$ cat src/rtl/lcd_timing_pkg.sv
// lcd_timing_pkg: shared raster timing defaults, phase encoding and total-length helper
package lcd_timing_pkg;
  typedef enum logic [1:0] {PH_SYNC, PH_BP, PH_ACTIVE, PH_FP} phase_t;
  localparam int H_SYNC_DEF   = 4;
  localparam int H_BP_DEF     = 43;
  localparam int H_ACTIVE_DEF = 480;
  localparam int H_FP_DEF     = 8;
  localparam int V_SYNC_DEF   = 4;
  localparam int V_BP_DEF     = 12;
  localparam int V_ACTIVE_DEF = 272;
  localparam int V_FP_DEF     = 8;
  localparam int CW_DEF       = 10;
  function automatic int axis_total(input int s, input int bp, input int a, input int fp);
    return s + bp + a + fp;
  endfunction
endpackage

$ cat src/rtl/lcd_axis_counter.sv
// lcd_axis_counter: one raster axis counter with phase decode and terminal-count wrap
module lcd_axis_counter
  import lcd_timing_pkg::*;
#(
  parameter int SYNC   = 4,
  parameter int BP     = 43,
  parameter int ACTIVE = 480,
  parameter int FP     = 8,
  parameter int CW     = 10
) (
  input  logic          clk_i,
  input  logic          rst_i,
  input  logic          step_i,
  output logic [CW-1:0] cnt_o,
  output phase_t        phase_o,
  output logic          wrap_o
);
  localparam int TOTAL = axis_total(SYNC, BP, ACTIVE, FP);
  assign wrap_o = step_i && cnt_o == CW'(TOTAL - 1);
  always_ff @(posedge clk_i)
    if (rst_i) cnt_o <= '0;
    else if (step_i) cnt_o <= wrap_o ? '0 : cnt_o + 1'b1;
  always_comb
    phase_o = cnt_o < CW'(SYNC)               ? PH_SYNC :
              cnt_o < CW'(SYNC + BP)          ? PH_BP :
              cnt_o < CW'(SYNC + BP + ACTIVE) ? PH_ACTIVE : PH_FP;
endmodule

$ cat src/rtl/lcd_timing_gen.sv
// lcd_timing_gen: LCD raster timing with one-ahead pixel fetch and registered RGB565 panel outputs
module lcd_timing_gen
  import lcd_timing_pkg::*;
#(
  parameter int H_SYNC   = H_SYNC_DEF,
  parameter int H_BP     = H_BP_DEF,
  parameter int H_ACTIVE = H_ACTIVE_DEF,
  parameter int H_FP     = H_FP_DEF,
  parameter int V_SYNC   = V_SYNC_DEF,
  parameter int V_BP     = V_BP_DEF,
  parameter int V_ACTIVE = V_ACTIVE_DEF,
  parameter int V_FP     = V_FP_DEF,
  parameter bit SYNC_POL = 1'b0,
  parameter int CW       = CW_DEF
) (
  input  logic          clk_i,
  input  logic          rst_i,
  output logic          pix_req_o,
  output logic [CW-1:0] x_o,
  output logic [CW-1:0] y_o,
  input  logic [15:0]   pix_data_i,
  input  logic          pix_valid_i,
  output logic          frame_start_o,
  output logic          lcd_de_o,
  output logic          lcd_hsync_o,
  output logic          lcd_vsync_o,
  output logic [4:0]    lcd_r_o,
  output logic [5:0]    lcd_g_o,
  output logic [4:0]    lcd_b_o,
  output logic          underflow_o
);
  logic [CW-1:0] h_cnt, v_cnt;
  phase_t        h_ph, v_ph;
  logic          h_wrap, v_wrap;
  logic          fs_q, de1, hs1, vs1;
  logic [15:0]   rgb_q;
  lcd_axis_counter #(.SYNC(H_SYNC), .BP(H_BP), .ACTIVE(H_ACTIVE), .FP(H_FP), .CW(CW)) u_h (
    .clk_i(clk_i), .rst_i(rst_i), .step_i(1'b1),
    .cnt_o(h_cnt), .phase_o(h_ph), .wrap_o(h_wrap)
  );
  lcd_axis_counter #(.SYNC(V_SYNC), .BP(V_BP), .ACTIVE(V_ACTIVE), .FP(V_FP), .CW(CW)) u_v (
    .clk_i(clk_i), .rst_i(rst_i), .step_i(h_wrap),
    .cnt_o(v_cnt), .phase_o(v_ph), .wrap_o(v_wrap)
  );
  always_comb begin
    pix_req_o     = h_ph == PH_ACTIVE && v_ph == PH_ACTIVE && !rst_i;
    x_o           = pix_req_o ? h_cnt - CW'(H_SYNC + H_BP) : '0;
    y_o           = pix_req_o ? v_cnt - CW'(V_SYNC + V_BP) : '0;
    frame_start_o = fs_q && !rst_i;
  end
  // fs_q marks raster (0,0): preset by reset, then loaded at the last position of each frame
  always_ff @(posedge clk_i)
    if (rst_i) begin
      fs_q        <= 1'b1;
      de1         <= 1'b0;
      hs1         <= 1'b0;
      vs1         <= 1'b0;
      lcd_de_o    <= 1'b0;
      rgb_q       <= '0;
      lcd_hsync_o <= ~SYNC_POL;
      lcd_vsync_o <= ~SYNC_POL;
      underflow_o <= 1'b0;
    end else begin
      fs_q        <= h_wrap && v_wrap;
      de1         <= pix_req_o;
      hs1         <= h_ph == PH_SYNC;
      vs1         <= v_ph == PH_SYNC;
      lcd_de_o    <= de1;
      rgb_q       <= de1 && pix_valid_i ? pix_data_i : 16'h0000;
      lcd_hsync_o <= hs1 ? SYNC_POL : ~SYNC_POL;
      lcd_vsync_o <= vs1 ? SYNC_POL : ~SYNC_POL;
      underflow_o <= underflow_o || (de1 && !pix_valid_i);
    end
  assign {lcd_r_o, lcd_g_o, lcd_b_o} = rgb_q;
endmodule

$ cat config.mk
export PLATFORM = asap7
export DESIGN_NAME = lcd_timing_gen
export DESIGN_NICKNAME = d
export VERILOG_FILES = /design/src/rtl/lcd_timing_pkg.sv /design/src/rtl/lcd_axis_counter.sv /design/src/rtl/lcd_timing_gen.sv
export SDC_FILE = /design/constraint.sdc
export NUM_CORES = 1
export LEC_CHECK = 0
export ABC_AREA = 1
export BUFFER_PORTS_ARGS = -buffer_cell BUFx2_ASAP7_75t_R
export CAP_MARGIN = 25
export CORE_UTILIZATION = 35
export CORNER = TC
export CTS_CLUSTER_SIZE = 16
export DETAILED_ROUTE_END_ITERATION = 16
export PLACE_DENSITY = 0.62
export SYNTH_ARGS = -nofsm -noshare
export SYNTH_HDL_FRONTEND = slang
export SYNTH_SLANG_ARGS = --single-unit
$ cat constraint.sdc
# times in ps, capacitances in fF
create_clock -name clk_i -period 640 [get_ports clk_i]
set_input_delay 64 -clock clk_i [delete_from_list [all_inputs] [get_ports clk_i]]
set_output_delay 64 -clock clk_i [all_outputs]
set_load 1 [all_outputs]
==> implementation parameters <==
Parameter                              Value

Status
  Outcome    complete, no violations

Clock network
  Hold buffers post-CTS    0
  # resized after CTS    0
  Clock Tree Buf Depth    2
  Clock transition at the register clock pins on the worst setup and hold paths after CTS    39 ps
  Postcts setup bufs    0
  Cell chosen for the clock root    BUFx2
  Clock Sinks    44
  H-tree levels    2
  Clock tree from TritonCTS    built
  Clock buffer count from CTS    5
  Insertion delay of the later-clocked pin in the worst-skew pair    56 ps

Worst setup path
  Cell count of the worst reg-to-reg path    8
  Maximum fanout count along the critical path    20
  Stage delay of the slowest cell on the critical path    104 ps
  Cells traversed along the worst timing path    NAND2x2, INVx2, NAND2x2, NAND2x1, NAND3x1, NOR2x1, NAND3x1, NOR2x1, BUFx2
  Kind of end point of the critical path    output port
  Reg-to-reg slack, setup    315 ps
  Setup crit start kind    flop
  Arrival time of data at the critical path endpoint    420 ps
  Worst endpoint required time    576 ps
  Crit-path slowest cell    NAND3x1
  Type of the worst setup path    reg -> out

Floorplan
  Die H    11.5 um
  Die Span X    11.5 um
  Initial Utilization    36.2%
  Total number of placement rows    34
  Number of placed I/O pins    61
  DIE AREA    132 sq um
  Core region area    86.8 sq um

Timing
  Actual transition at the worst max-transition pin    222 ps
  Post-layout worst setup margin    156 ps
  Fin crit period    484 ps
  Remaining max-slew budget at the tightest pin    30.5%
  Period utilization    75.6%
  Setup TNS Final    0 ps
  Setup repair after global routing missed its margin    false
  Hold Violations, Final    0
  Fmax    2070 MHz
  Slew Limit Fails    0
  Number of setup violations in the final report    0
  Maximum clock skew at final layout    5.73 ps

Placement
  Global placer's final weighted congestion    0.510
  Pre-CTS setup slack    219 ps
  DP Wirelength    418 um
  Total placed cells including tap cells    365
  I/O Buffers    58

Yosys
  Sequential element share of the synthesized area    40.8%
  Total standard cell area after synthesis    31.4 sq um
  Compound-cell area share of the yosys netlist    8.40%
  List of most frequent post-synthesis cells    INVx1 (45), DFFHQNx1 (44), NOR2x1 (39)
  Post-synthesis async set-or-reset flop share    0%
  Adder and majority gate portion of the synthesized area    0%
  Post-synthesis cell type count    29
  Basic-gate share of the synthesized area counting and, or, nand and nor cells    34.8%
  Most repeated cell in the gate-level netlist after synthesis    INVx1
  Largest cells by area after synthesis    DFFHQNx1 (41%), NOR2x1 (11%), AND3x1 (6.4%)
  Top-area cell type share of the netlist area    40.8%
  Gate Count Post-Synth    249
  Mean Syn Cell Area    0.126 sq um
  Combinational family with the most area after synthesis    simple AND/OR/NAND/NOR gates
  Largest area contributor in the synthesized netlist    DFFHQNx1
  #FFs+latches synth    44
  Total number of yosys warnings    1
  Top FF cell, synth    DFFHQNx1
  Xor-xnor portion of the synthesized cell area    5.61%

Route
  DR WL/cell    1.40 um
  Via density per instance    5.29
  Iteration count of the initial detailed-routing pass    2
  Antenna Violating Nets Remaining    0
  DRC violation total after the first TritonRoute iteration    24
  DRC Markers    0
  Routed vias    1972
  Routed WL    524 um

Global route
  M4 Usage GRT    2.28%
  M2 usage    12.0%
  Via count of the first global-routing pass    1885
  GRT Max-Usage Layer    M2
  GRT M3 Usage    8.77%
  GRT overflow    0
  Largest net degree at the start of global routing    21
  Global router's overall resource usage    5.00%
  Wire length of the first global-routing pass    865 um

Layout
  Area growth from synthesis to final layout    18.6%
  Fraction of layout instances using a drive strength above 1    31.5%
  Nets@finish    323
  Ant. Diodes    0
  Count of placed standard cells in the final layout, fillers left out    373

Pwr
  VDD IR max    762 uV
  Power Density    3560 nW/um^2
  Post-layout total power    133 uW
  P_leak    0.0334 uW

Min path
  Class of the tightest hold or removal check    in -> reg
  Cell depth of the worst hold path    2

Flow run
  Max-cap violations    0
logic make-up (layout without fill, tap and decap cells):
| logic type | Yosys count | count (layout) |
|---|---|---|
| flops | 44 | 44 |
| buf+inv | 58 | 113 |
| xor+xnor | 11 | 11 |
| simple gates | 112 | 112 |
| other cells | 1 | 2 |
| compound gates | 23 | 23 |
worst max-delay path, delay by kind of cell (launching register included):
family / cells / cell delay [ps]
buffers and inverters: 2 / 48
and+or+nand+nor: 7 / 231
DFF: 1 / 85
cell type report:
type / count / area [sq um]
Clock buffer: 7 / 0.642
Clock inverter: 1 / 0.0729
Fill cell: 470 / 49.5
Inverter: 47 / 2.10
Multi-Input combinational cell: 146 / 15.3
Sequential cell: 44 / 12.8
Tap cell: 68 / 1.98
Tie cell: 2 / 0.0875
Timing Repair Buffer: 58 / 4.23
report_power, final:
group | internal [uW] | total [uW] | switching [uW]
Clock | 16.7 | 42.6 | 25.9
Combinational | 3.62 | 7.64 | 4.00
Sequential | 81.5 | 82.5 | 0.991
final timing paths:
check / start / to
setup / recovery: u_h.cnt_o[6]$_SDFF_PP0_ / x_o[5]
hold reg to reg: vs1$_SDFF_PP0_ / lcd_vsync_o$_SDFF_PP1_
hold / removal: pix_data_i[3] / rgb_q[3]$_SDFF_PP0_
setup reg to reg: u_h.cnt_o[6]$_SDFF_PP0_ / de1$_SDFF_PP0_
through the flow:
step,hold WS [ps],cell area [sq um],util (%)
floorplan,55.1,31.5,-
global route,13.1,37.3,43.0
finish,18.5,37.3,43.0
CTS,16.3,37.3,43.0
global placement,55.3,36.6,42.2
detailed placement,55.4,36.6,42.2
placed cells by master, fill, tap and decap left out, types with 7 or more instances in the layout:
| cell type | n |
|---|---|
| NAND2x1 | 21 |
| DFFHQNx1 | 44 |
| AND3x1 | 23 |
| BUFx2 | 64 |
| NOR2x1 | 39 |
| XOR2x2 | 8 |
| OAI21x1 | 7 |
| INVx1 | 45 |
flip-flops by register name, summed over array words and instances, names as in the netlist:
| register | cells |
|---|---|
| vs1 | 1 |
| fs_q | 1 |
| u_h.cnt_o | 10 |
| lcd_de_o | 1 |
| underflow_o | 1 |
| rgb_q | 16 |
| lcd_vsync_o | 1 |
| lcd_hsync_o | 1 |
| de1 | 1 |
| u_v.cnt_o | 10 |
| hs1 | 1 |
layer usage:
layer  wire, um  vias up
M7            0        -
M1            -      864
M4           45       24
M5           18        0
M6            0        0
M2          237     1006
M3          222       78
Note: power is estimated with default switching activity, not from simulation.
